`config.mk`:
```
export PLATFORM = ihp-sg13g2
export DESIGN_NAME = serial_adder_sched
export DESIGN_NICKNAME = d
export VERILOG_FILES = /design/src/rtl/serial_adder_sched.sv
export SDC_FILE = /design/constraint.sdc
export NUM_CORES = 1
export LEC_CHECK = 0
export ABC_AREA = 1
export BUFFER_PORTS_ARGS = -buffer_cell sg13g2_buf_2
export CORE_ASPECT_RATIO = 0.75
export CORE_UTILIZATION = 45
export DETAILED_ROUTE_END_ITERATION = 8
export PLACE_DENSITY = 0.78
export SYNTH_ARGS = -nofsm -noshare
export SYNTH_HDL_FRONTEND = slang
export SYNTH_SLANG_ARGS = --single-unit
```
`constraint.sdc`:
```
create_clock -name clk -period 1.5 [get_ports clk]
set_clock_uncertainty 0.2 [all_clocks]
set_input_delay 0.075 -clock clk [delete_from_list [all_inputs] [get_ports clk]]
set_output_delay 0.075 -clock clk [all_outputs]
set_load 0.01 [all_outputs]
```
`src/rtl/serial_adder_sched.sv`:
```
// Bit-serial add scheduler: two requesters share one full-adder cell.
// Round-robin grant, operands fed LSB-first one bit per clock, carry kept
// in a register, registered sum/carry-out/requester id on a valid/ready port.

// One-bit full adder cell shared by both requesters.
module full_adder (
  input  logic a,
  input  logic b,
  input  logic ci,
  output logic s,
  output logic co
);
  assign s  = a ^ b ^ ci;
  assign co = (a & b) | (ci & (a ^ b));
endmodule

module serial_adder_sched #(
  parameter int WIDTH = 8
) (
  input  logic             clk,
  input  logic             rst,
  input  logic             req0_valid,
  input  logic [WIDTH-1:0] req0_a,
  input  logic [WIDTH-1:0] req0_b,
  input  logic             req0_cin,
  output logic             req0_ready,
  input  logic             req1_valid,
  input  logic [WIDTH-1:0] req1_a,
  input  logic [WIDTH-1:0] req1_b,
  input  logic             req1_cin,
  output logic             req1_ready,
  output logic             res_valid,
  input  logic             res_ready,
  output logic [WIDTH-1:0] res_sum,
  output logic             res_cout,
  output logic             res_id,
  output logic             busy
);
  localparam int CNT_W = $clog2(WIDTH) + 1;

  typedef enum logic [1:0] {
    S_IDLE = 2'd0,
    S_RUN  = 2'd1,
    S_DONE = 2'd2
  } state_t;

  state_t           r_state;
  state_t           w_state_nxt;

  logic             r_prio;
  logic             r_carry;
  logic [CNT_W-1:0] r_cnt;
  logic             r_id;
  logic [WIDTH-1:0] r_sa;
  logic [WIDTH-1:0] r_sb;
  logic [WIDTH-1:0] r_sacc;
  logic [WIDTH-1:0] r_sum;
  logic             r_cout;
  logic             r_res_id;

  logic             w_gnt;
  logic             w_idle;
  logic             w_accept;
  logic             w_last_bit;
  logic             w_fa_sum;
  logic             w_fa_cout;
  logic [WIDTH-1:0] w_sacc_nxt;
  logic [WIDTH-1:0] w_op_a;
  logic [WIDTH-1:0] w_op_b;
  logic             w_op_cin;

  // Round-robin grant: a lone requester wins, otherwise the one holding priority.
  always_comb begin
    w_gnt = 1'b0;
    if (req0_valid && req1_valid)
      w_gnt = r_prio;
    else if (req1_valid)
      w_gnt = 1'b1;
  end

  // Readiness is only offered from IDLE and never while reset is asserted.
  assign w_idle     = (r_state == S_IDLE) && !rst;
  assign req0_ready = w_idle && req0_valid && !w_gnt;
  assign req1_ready = w_idle && req1_valid && w_gnt;
  assign w_accept   = req0_ready || req1_ready;

  assign w_op_a   = w_gnt ? req1_a   : req0_a;
  assign w_op_b   = w_gnt ? req1_b   : req0_b;
  assign w_op_cin = w_gnt ? req1_cin : req0_cin;

  full_adder u_fa (
    .a  (r_sa[0]),
    .b  (r_sb[0]),
    .ci (r_carry),
    .s  (w_fa_sum),
    .co (w_fa_cout)
  );

  // Sum bits enter at the MSB so after WIDTH shifts bit 0 sits at the LSB.
  assign w_sacc_nxt = {w_fa_sum, r_sacc[WIDTH-1:1]};
  assign w_last_bit = (r_state == S_RUN) && (r_cnt == CNT_W'(WIDTH - 1));

  // Next-state logic of the IDLE/RUN/DONE sequencer.
  always_comb begin
    w_state_nxt = r_state;
    case (r_state)
      S_IDLE:  if (w_accept)   w_state_nxt = S_RUN;
      S_RUN:   if (w_last_bit) w_state_nxt = S_DONE;
      S_DONE:  if (res_ready)  w_state_nxt = S_IDLE;
      default: w_state_nxt = S_IDLE;
    endcase
  end

  // State register.
  always_ff @(posedge clk) begin
    if (rst)
      r_state <= S_IDLE;
    else
      r_state <= w_state_nxt;
  end

  // Control and result registers: loaded on accept, advanced during RUN.
  always_ff @(posedge clk) begin
    if (rst) begin
      r_prio   <= 1'b0;
      r_carry  <= 1'b0;
      r_cnt    <= '0;
      r_id     <= 1'b0;
      r_sum    <= '0;
      r_cout   <= 1'b0;
      r_res_id <= 1'b0;
    end else if (w_accept) begin
      r_carry <= w_op_cin;
      r_cnt   <= '0;
      r_id    <= w_gnt;
      r_prio  <= ~w_gnt;
    end else if (r_state == S_RUN) begin
      r_carry <= w_fa_cout;
      r_cnt   <= r_cnt + CNT_W'(1);
      if (w_last_bit) begin
        r_sum    <= w_sacc_nxt;
        r_cout   <= w_fa_cout;
        r_res_id <= r_id;
      end
    end
  end

  // Operand shift registers and sum accumulator; contents are don't-care in IDLE.
  always_ff @(posedge clk) begin
    if (w_accept) begin
      r_sa <= w_op_a;
      r_sb <= w_op_b;
    end else if (r_state == S_RUN) begin
      r_sa   <= r_sa >> 1;
      r_sb   <= r_sb >> 1;
      r_sacc <= w_sacc_nxt;
    end
  end

  assign res_valid = (r_state == S_DONE);
  assign busy      = (r_state != S_IDLE);
  assign res_sum   = r_sum;
  assign res_cout  = r_cout;
  assign res_id    = r_res_id;

endmodule

```
==> results of run 1 <==
area by class of cell:
type	count	share of cell area, %
Sequential cell	42	37.4
Multi-Input combinational cell	169	28.6
Timing Repair Buffer	107	21.5
Tie cell	42	5.54
Inverter	39	4.05
Clock buffer	9	2.37
Clock inverter	6	0.593
flip-flops by register name, indices dropped and copies added (netlist names), 2 cells and up:
register / cells
r_sacc: 7
res_sum: 8
r_sa: 8
r_cnt: 4
r_sb: 8
r_state: 2
kinds of logic (layout without fill, tap and decap cells):
family	Yosys count	count (layout)	synth area share [%]
muxes	5	5	2.27
buffers and inverters	50	161	8.98
xor gates and xnor gates	2	2	0.726
other	1	42	0.181
and+or+nand+nor	93	93	19.2
DFF	42	42	51.5
AOI/OAI and AO/OA	69	69	17.2
worst max-delay path, stage by stage:
cell,delay [ps]
dlygate4sd3_1,370
buf_2,120
inv_2,80
nand3_1,130
buf_1,130
nor2_1,120
buf_2,120
final timing paths:
kind,startpoint,to,slack (ps),depth (start not counted)
hold / removal,req1_valid,r_prio,20,6
setup reg to reg,r_state[0],r_sacc[2],170,5
setup / recovery,rst,req0_ready,80,7
hold reg to reg,res_sum[5],res_sum[5],90,2
synth_stat cells:
cell,number
inv_1,35
dfrbpq_1,42
o21ai_1,32
inv_4,1
buf_2,1
xnor2_1,2
nand3_1,8
nand2b_1,2
nand2_2,2
nor2b_1,10
inv_2,3
buf_1,8
nor2_2,12
buf_16,1
a21oi_2,11
mux2_1,5
tiehi,1
nand2_1,39
nor3_1,3
a21oi_1,26
nor2_1,16
buf_8,1
and2_1,1
power groups by stage:
| stage | registers [W] | logic, W | clock network, W |
|---|---|---|---|
| floorplan | 0.00185 | 0.000302 | 0 |
| global placement | 0.00187 | 0.000373 | 0 |
| detailed placement | 0.00188 | 0.000390 | 0 |
| CTS | 0.00186 | 0.000445 | 0.000497 |
| global route | 0.00188 | 0.000507 | 0.000545 |
| finish | 0.00186 | 0.000448 | 0.000488 |
through the flow:
stage / cell area, um^2 / utilization (%)
floorplan: 4300 / -
finish: 5510 / 63.9
global route: 5510 / 63.9
detailed placement: 4780 / 55.6
global placement: 4780 / 55.5
CTS: 5500 / 63.9
routing by layer:
| metal | wire, um | GRT usage [%] | up-vias | share of wire (%) |
|---|---|---|---|---|
| Metal3 | 2960 | 9.11 | 41 | 38 |
| Metal4 | 165 | 0 | 0 | 2.1 |
| Metal1 | - | - | 1128 | - |
| Metal5 | 0 | 0 | - | 0 |
| Metal2 | 4610 | 18.2 | 866 | 60 |
repair_timing:
action,4_1_cts,5_1_grt
hold buffers,34,0
hold endpoints to repair,28,0
setup buffers,0,0
endpoints found under the setup margin,0,10
resized for setup,0,2
==> qor.csv, run 1 <==
metric,value,unit
status,completed,
"Reg clk slew, reported paths",40,ps
top cell type's share of synthesized area,51.5,%
FF+latch area,2060,um^2
Synth cell types,23,
P&R area growth vs syn,37.7,%
CP max FO,7,
IO buf count,52,
register area share after synthesis,51.5,%
top-level port count,53,
Layout Nets,449,
fin worst setup slack,82.3,ps
critical path class,in -> out,
sum of negative setup slack,0,ps
combinational fraction of design power,16.0,%
multi-input logic area,1570,um^2
"worst slack, placed",144,ps
Hold WC Path Type,in -> reg,
first-pass GRT wire length,12500,um
max-cap violation count,0,
ANT cells,0,
Vias,2035,
share of cells above drive strength 1,22.2,%
P_int,0.00224,W
Startpoint Class,input pin,
cell count after synthesis,262,
Fin. Hold Viols,0,
relative slew slack,91.8,%
leading area contributor after synthesis,dfrbpq_1,
Total GRT Usage,6.60,%
Max Freq,0.705,GHz
final std cells w/o fill,414,
CTS Buf Count,9,
antenna violations before repair,0,
Tmin final,1420,ps
Yosys warnings,1,
P_sw,0.000552,W
CP endpoint kind,output pin,
DIE HEIGHT,117,um
Sink Count,42,
most frequent cells in the layout,"buf_2, dfrbpq_1, tiehi",
Final setup viols,0,
die width,144,um
clock latency at the later pin of the worst-skew pair,230,ps
Final GP Congestion,0.513,
Final Cycle Share,94.5,%
Final Slew Violations,0,
WHS,16.4,ps
dpl hpwl,5840,um
Mapped Area,4000,um^2
area of the core,8610,um^2
H-tree depth,3,
Placed Instances,365,
Pleak,228,nW
top post-synthesis cells by area,"dfrbpq_1, o21ai_1, nand2_1, a21oi_1, inv_1",
Rows,21,
Overflow after GRT,0,
actual slew at the worst max-slew pin,206,ps
max-fanout violation count,0,
crit path DAT,1140,ps
average size of a mapped cell,15.3,um^2
DRT iter0 DRCs,115,
sequential group share of total power,66.5,%
#FFs+latches synth,42,
CTS tree,done,
power density cells,507,nW/um^2
clock buffer depth,2,
die area,16800,um^2
sw frac,19.8,%
CP required,1220,ps
"commonest non-fill, non-tap cell in the layout",buf_2,
root cell of the clock tree,buf_4,
VDD IR max,0.00595,V
Starting Density,46.4,%
Final Power,0.00279,W
RSZ-0062 raised after global routing,no,
Antenna Nets Post-Route,0,
Detailed Route WL,7740,um
Residual DRC,0,
Fillers,451,
vias per std cell,4.92,
drt first pass iters,4,
vias in the first global route,2023,
largest net degree at the start of global routing,9,
clock power share,17.5,%
Taps Inserted,0,
drt wl/cell,18.7,um
Note: power is estimated with default switching activity, not from simulation.
==> run 2, diff against run 1 <==
- ABC_AREA: 1 -> default
- clock period: 1.5 -> 1.7 ns (I/O delays scaled with it)
==> run 2 against run 1 <==
  * Final cell count is 14% lower
  * Cell area increased by 0.20%
  * Largest power group unchanged
  * Clock power down 13%
  * Clock-buffer cell count is the same
==> qor.csv, run 2 <==
metric,value,unit,change
crit path DAT,1580,ps,was 1140 ps
P_int,0.00204,W,was 0.00224 W
HP Start,req1_valid,,unchanged
vias in the first global route,1894,,was 2023
Fin. Hold Viols,0,,unchanged
largest net degree at the start of global routing,9,,unchanged
final std cells w/o fill,358,,was 414
critical path class,in -> reg,,was in -> out
Detailed Route WL,8030,um,was 7740 um
combinational fraction of design power,16.0,%,about the same
Reg-to-Reg Start,r_state[1],,was r_state[0]
drt first pass iters,4,,unchanged
Total GRT Usage,6.75,%,was 6.60%
Placed Instances,302,,was 365
CP max FO,5,,was 7
Hold WC Path Type,in -> reg,,unchanged
#FFs+latches synth,42,,unchanged
clock power share,17.1,%,was 17.5%
Residual DRC,0,,unchanged
share of cells above drive strength 1,22.1,%,was 22.2%
most frequent cells in the layout,"buf_2, dfrbpq_1, tiehi",,unchanged
Sink Count,42,,unchanged
DIE HEIGHT,116,um,was 117 um
top_reg_cell synth,dfrbpq_1,,unchanged
die width,143,um,was 144 um
max-cap violation count,0,,unchanged
Overflow after GRT,0,,unchanged
die area,16600,um^2,was 16800 um^2
RSZ-0062 raised after global routing,no,,unchanged
P&R area growth vs syn,39.8,%,was 37.7%
actual slew at the worst max-slew pin,418,ps,was 206 ps
power density cells,450,nW/um^2,was 507 nW/um^2
vias per std cell,5.26,,was 4.92
Layout Nets,393,,was 449
max-fanout violation count,0,,unchanged
dpl hpwl,5750,um,was 5840 um
status,completed,,unchanged
Synth cell types,30,,was 23
Slowest Stage Delay on Critical Path,410,ps,was 370 ps
Yosys warnings,1,,unchanged
register area share after synthesis,52.1,%,was 51.5%
Vias,1882,,was 2035
sum of negative setup slack,0,ps,unchanged
antenna violations before repair,0,,unchanged
clock buffer depth,2,,unchanged
CTS Buf Count,9,,unchanged
flop2flop setup slack,80,ps,was 170 ps
VDD IR max,0.00827,V,was 0.00595 V
first-pass GRT wire length,12400,um,was 12500 um
sw frac,17.8,%,was 19.8%
drt wl/cell,22.4,um,was 18.7 um
Startpoint Class,input pin,,unchanged
sequential group share of total power,66.9,%,was 66.5%
top-level port count,53,,unchanged
multi-input logic area,1690,um^2,was 1570 um^2
Starting Density,46.3,%,was 46.4%
IO buf count,52,,unchanged
clock latency at the later pin of the worst-skew pair,220,ps,was 230 ps
average size of a mapped cell,19.2,um^2,was 15.3 um^2
Final setup viols,0,,unchanged
P_sw,0.000443,W,was 0.000552 W
CP endpoint kind,register,,was output pin
Tmin final,1670,ps,
Crit path max-delay family,buffers and inverters,,unchanged
Antenna Nets Post-Route,0,,unchanged
Slowest cell on crit path,dlygate4sd3_1,,unchanged
Rows,21,,unchanged
Taps Inserted,0,,unchanged
CTS tree,done,,unchanged
"commonest non-fill, non-tap cell in the layout",buf_2,,unchanged
FF+latch area,2060,um^2,unchanged
CP required,1600,ps,was 1220 ps
CP most frequent cell,dlygate4sd3_1,,was buf_2
Synth top cells by count,"dfrbpq_1, mux2_1, nand2_1, a21oi_1, o21ai_1",,"was dfrbpq_1, nand2_1, inv_1, o21ai_1, a21oi_1"
cell count after synthesis,206,,was 262
"Reg clk slew, reported paths",40,ps,about the same
relative slew slack,83.3,%,was 91.8%
Final Slew Violations,0,,unchanged
DRT iter0 DRCs,96,,was 115
leading area contributor after synthesis,dfrbpq_1,,unchanged
root cell of the clock tree,buf_4,,unchanged
CP cell instances,dlygate4sd3_1 > buf_2 > nor3_2 > and2_2 > a221oi_1 > nor4_1 > dlygate4sd3_1,,was dlygate4sd3_1 > buf_2 > inv_2 > nand3_1 > buf_1 > nor2_1 > buf_2
"Buf+Inv Stages, Crit Path",3,,was 5
area of the core,8530,um^2,was 8610 um^2
Critical Path Start,rst,,unchanged
Mapped Area,3950,um^2,was 4000 um^2
H-tree depth,3,,unchanged
Final GP Congestion,0.503,,was 0.513
top cell type's share of synthesized area,52.1,%,was 51.5%
top post-synthesis cells by area,"dfrbpq_1, mux2_1, a21oi_1, nand2_1, mux2_2",,"was dfrbpq_1, o21ai_1, nand2_1, a21oi_1, inv_1"
Max Freq,0.597,GHz,
Pleak,234,nW,was 228 nW
ANT cells,0,,unchanged
Fillers,396,,was 451
Final Cycle Share,98.5,%,
"count leader, synth",dfrbpq_1,,unchanged
==> run 2: cell types whose count changed after synthesis, moves of 7 or more <==
cell / change
a21oi_2: -11
inv_1: -27
mux2_1: +24
mux2_2: +8
nand2_1: -13
nand3_1: -8
nor2_1: -9
nor2_2: -12
nor2b_1: -7
o21ai_1: -23
==> run 2: final cells by class <==
cell class                      instances  area share, %
Clock buffer                            9           2.37
Clock inverter                          6          0.592
Inverter                                8          0.789
Multi-Input combinational cell        144           30.5
Sequential cell                        42           37.3
Tie cell                               42           5.52
Timing Repair Buffer                  107           22.9
==> run 2: path summary, 6_finish.rpt <==
kind / to / cells after the start
min: r_cnt[3] / 3
max reg2reg: r_carry / 5
max: r_carry / 7
min reg2reg: r_sb[7] / 2
==> run 2: logic make-up (layout without fill, tap and decap cells) <==
group           count (synthesis)  in the layout  synth area share [%]
compound gates                 40             40                  9.97
xor+xnor                        5              5                  1.84
buf+inv                        19            130                  5.15
flops                          42             42                  52.1
mux                            37             37                  17.4
other cells                     1             42                 0.184
simple gates                   62             62                  13.4
==> run 2: metal layers <==
layer	GRT usage (%)	share of wire, %	wire length, um
Metal2	18.2	58	4670
Metal4	0.215	4.2	341
Metal5	0	0	0
Metal3	9.49	38	3020
==> run 2: power groups by stage <==
stage | registers, W | logic (W) | clock network (W)
floorplan | 0.00165 | 0.000254 | 0
global placement | 0.00167 | 0.000306 | 0
detailed placement | 0.00168 | 0.000315 | 0
CTS | 0.00166 | 0.000385 | 0.000434
global route | 0.00168 | 0.000431 | 0.000478
finish | 0.00166 | 0.000396 | 0.000424
==> run 2: timing repair <==
action                                  4_1_cts  5_1_grt
resized for setup                             0        5
endpoints found under the setup margin        0        7
hold buffers                                 40        0
setup buffers                                 0        1
hold endpoints to repair                     24        0
==> run 2: worst reg2reg max path, stage by stage (launching register included) <==
cell and delay, ps:
dfrbpq_1 240, nor3_2 180, and2_2 190, a221oi_1 80
nor4_1 190, dlygate4sd3_1 410
==> run 2: per-stage QoR <==
step	hold slack, ps	area, um^2	power [W]	utilization, %	worst slack (ps)
after detailed placement	80.7	4680	0.00199	54.8	255
after floorplan	11.2	4250	0.00190	-	578
after CTS	70.1	5500	0.00248	64.4	14.8
after global placement	77.7	4680	0.00198	54.8	318
final	67.6	5520	0.00248	64.6	26.2
after global routing	83.0	5520	0.00259	64.6	9.39
==> run 3, diff against run 2 <==
- SETUP_SLACK_MARGIN: default -> 0.3
==> run 3 against run 2 <==
  * Die area unchanged
  * Utilization is 0.36 points higher
  * Register-to-register slack better by 280 ps
  * Power decreased by 0.13%
  * Flip-flop and latch count unchanged
  * Hold slack improved by 4.9 ps
  * Setup slack better by 290 ps
  * First-iteration DRC count grew 8.3%
  * Non-clock buffer count is 5 higher
  * Routed wire length increased by 7.5%
==> qor.csv, run 3 (synthesis gave the netlist of run 2 again) <==
metric,value,unit,change
dpl hpwl,5750,um,unchanged
HP Start,rst,,was req1_valid
VDD IR max,0.00573,V,was 0.00827 V
status,completed,,unchanged
Fin. Hold Viols,0,,unchanged
die width,143,um,unchanged
Final Slew Violations,0,,unchanged
wl on Metal2,5040,um,was 4670 um
Antenna Nets Post-Route,0,,unchanged
r2r endpoint,r_sb[0],,was r_carry
Final Cycle Share,81.2,%,was 98.5%
actual slew at the worst max-slew pin,253,ps,was 418 ps
IO buf count,52,,unchanged
root cell of the clock tree,buf_4,,unchanged
RSZ-0062 raised after global routing,yes,,was no
Hold Path End,r_sa[7],,was r_cnt[3]
multi-input logic area,1690,um^2,about the same
Fillers,395,,was 396
final std cells w/o fill,363,,was 358
share of cells above drive strength 1,22.3,%,was 22.1%
H-tree depth,3,,unchanged
top-level port count,53,,unchanged
FF+latch area,2060,um^2,unchanged
Rows,21,,unchanged
max-cap violation count,0,,unchanged
Tmin final,1380,ps,was 1670 ps
area of the core,8530,um^2,unchanged
Taps Inserted,0,,unchanged
Overflow after GRT,0,,unchanged
clock buffer depth,2,,unchanged
drt wl/cell,23.8,um,was 22.4 um
flop2flop setup slack,360,ps,was 80 ps
Total GRT Usage,7.09,%,was 6.75%
antenna violations before repair,0,,unchanged
Hold Path Cell Cnt,5,,was 3
Detailed Route WL,8630,um,was 8030 um
drt first pass iters,5,,was 4
relative slew slack,89.9,%,was 83.3%
P&R area growth vs syn,40.5,%,was 39.8%
Sink Count,42,,unchanged
Metal3 WL,3200,um,was 3020 um
Pleak,231,nW,was 234 nW
critical path class,in -> reg,,unchanged
max-fanout violation count,0,,unchanged
DRT iter0 DRCs,104,,was 96
crit path DAT,1290,ps,was 1580 ps
CP max FO,7,,was 5
Metal4 wire length,389,um,was 341 um
Startpoint Class,input pin,,unchanged
clock latency at the later pin of the worst-skew pair,220,ps,about the same
worst r2r path cells,4,,was 5
Placed Instances,302,,unchanged
power density cells,447,nW/um^2,was 450 nW/um^2
"Reg clk slew, reported paths",40,ps,about the same
ANT cells,0,,unchanged
Reg-to-Reg Start,r_state[0],,was r_state[1]
CP endpoint kind,register,,unchanged
Residual DRC,0,,unchanged
"commonest non-fill, non-tap cell in the layout",buf_2,,unchanged
vias per std cell,5.33,,was 5.26
Max Freq,0.724,GHz,was 0.597 GHz
most frequent cells in the layout,"buf_2, dfrbpq_1, tiehi",,unchanged
CTS Buf Count,9,,unchanged
DIE HEIGHT,116,um,unchanged
Final setup viols,0,,unchanged
Layout Nets,398,,was 393
first-pass GRT wire length,13000,um,was 12400 um
CP required,1600,ps,about the same
largest net degree at the start of global routing,9,,unchanged
Hold WC Path Type,in -> reg,,unchanged
Vias,1935,,was 1882
sum of negative setup slack,0,ps,unchanged
Final GP Congestion,0.503,,unchanged
CTS tree,done,,unchanged
die area,16600,um^2,unchanged
vias in the first global route,1903,,was 1894
Starting Density,46.3,%,unchanged
==> run 3: worst max path at each step <==
stage / startpoint / end / cells past startpoint
finish: req0_valid / r_sa[3] / 8
floorplan: r_prio / r_sb[4] / 6
detailed placement: r_state[0] / res_sum[1] / 5
global placement: r_state[0] / res_cout / 5
CTS: req0_valid / req0_ready / 7
global route: req0_valid / r_sa[3] / 8
==> run 3: layer usage <==
layer / vias to the layer above / global-route usage (%) / part of all wire, %
Metal4: 0 / 0 / 4.5
Metal5: - / 0 / 0
Metal1: 1014 / - / -
Metal3: 64 / 9.73 / 37
Metal2: 857 / 19.6 / 58
==> run 3: report_power, final <==
| part | switching (W) | total, W | internal (W) |
|---|---|---|---|
| logic | 0.000141 | 0.000387 | 0.000246 |
| clock network | 0.000221 | 0.000427 | 0.000205 |
| registers | 0.0000889 | 0.00166 | 0.00158 |
| total | 0.000451 | 0.00248 | 0.00203 |
==> run 3: worst max-delay path, stage by stage <==
cell and delay, ps:
dlygate4sd3_1 360, buf_2 100, nand2b_2 50, and2_1 110, buf_2 150, buf_1 120, mux2_2 190, mux2_1 120
==> run 3: per-stage QoR <==
stage / hold slack, ps / power (W) / utilization (%) / instance area (um^2) / setup WS [ps]
after floorplan: 11.2 / 0.00190 / - / 4250 / 578
after global placement: 77.7 / 0.00198 / 54.8 / 4680 / 318
after detailed placement: 80.7 / 0.00199 / 54.8 / 4680 / 255
after CTS: 59.8 / 0.00247 / 64.3 / 5490 / 323
after global routing: 91.0 / 0.00258 / 65.0 / 5550 / 274
final: 72.5 / 0.00248 / 65.0 / 5550 / 319
==> run 3: layout make-up <==
class / count / area share, %
Sequential cell: 42 / 37.1
Multi-Input combinational cell: 144 / 30.5
Timing Repair Buffer: 112 / 23.2
Tie cell: 42 / 5.49
Clock buffer: 9 / 2.35
Inverter: 8 / 0.785
Clock inverter: 6 / 0.589
==> run 3: timing repair <==
item                       CTS  global route
gates resized for setup      1             4
setup endpoints to repair    6            16
hold buffers                39             0
setup buffers                0             7
hold endpoints to repair    24             0
pin swaps                    0             2
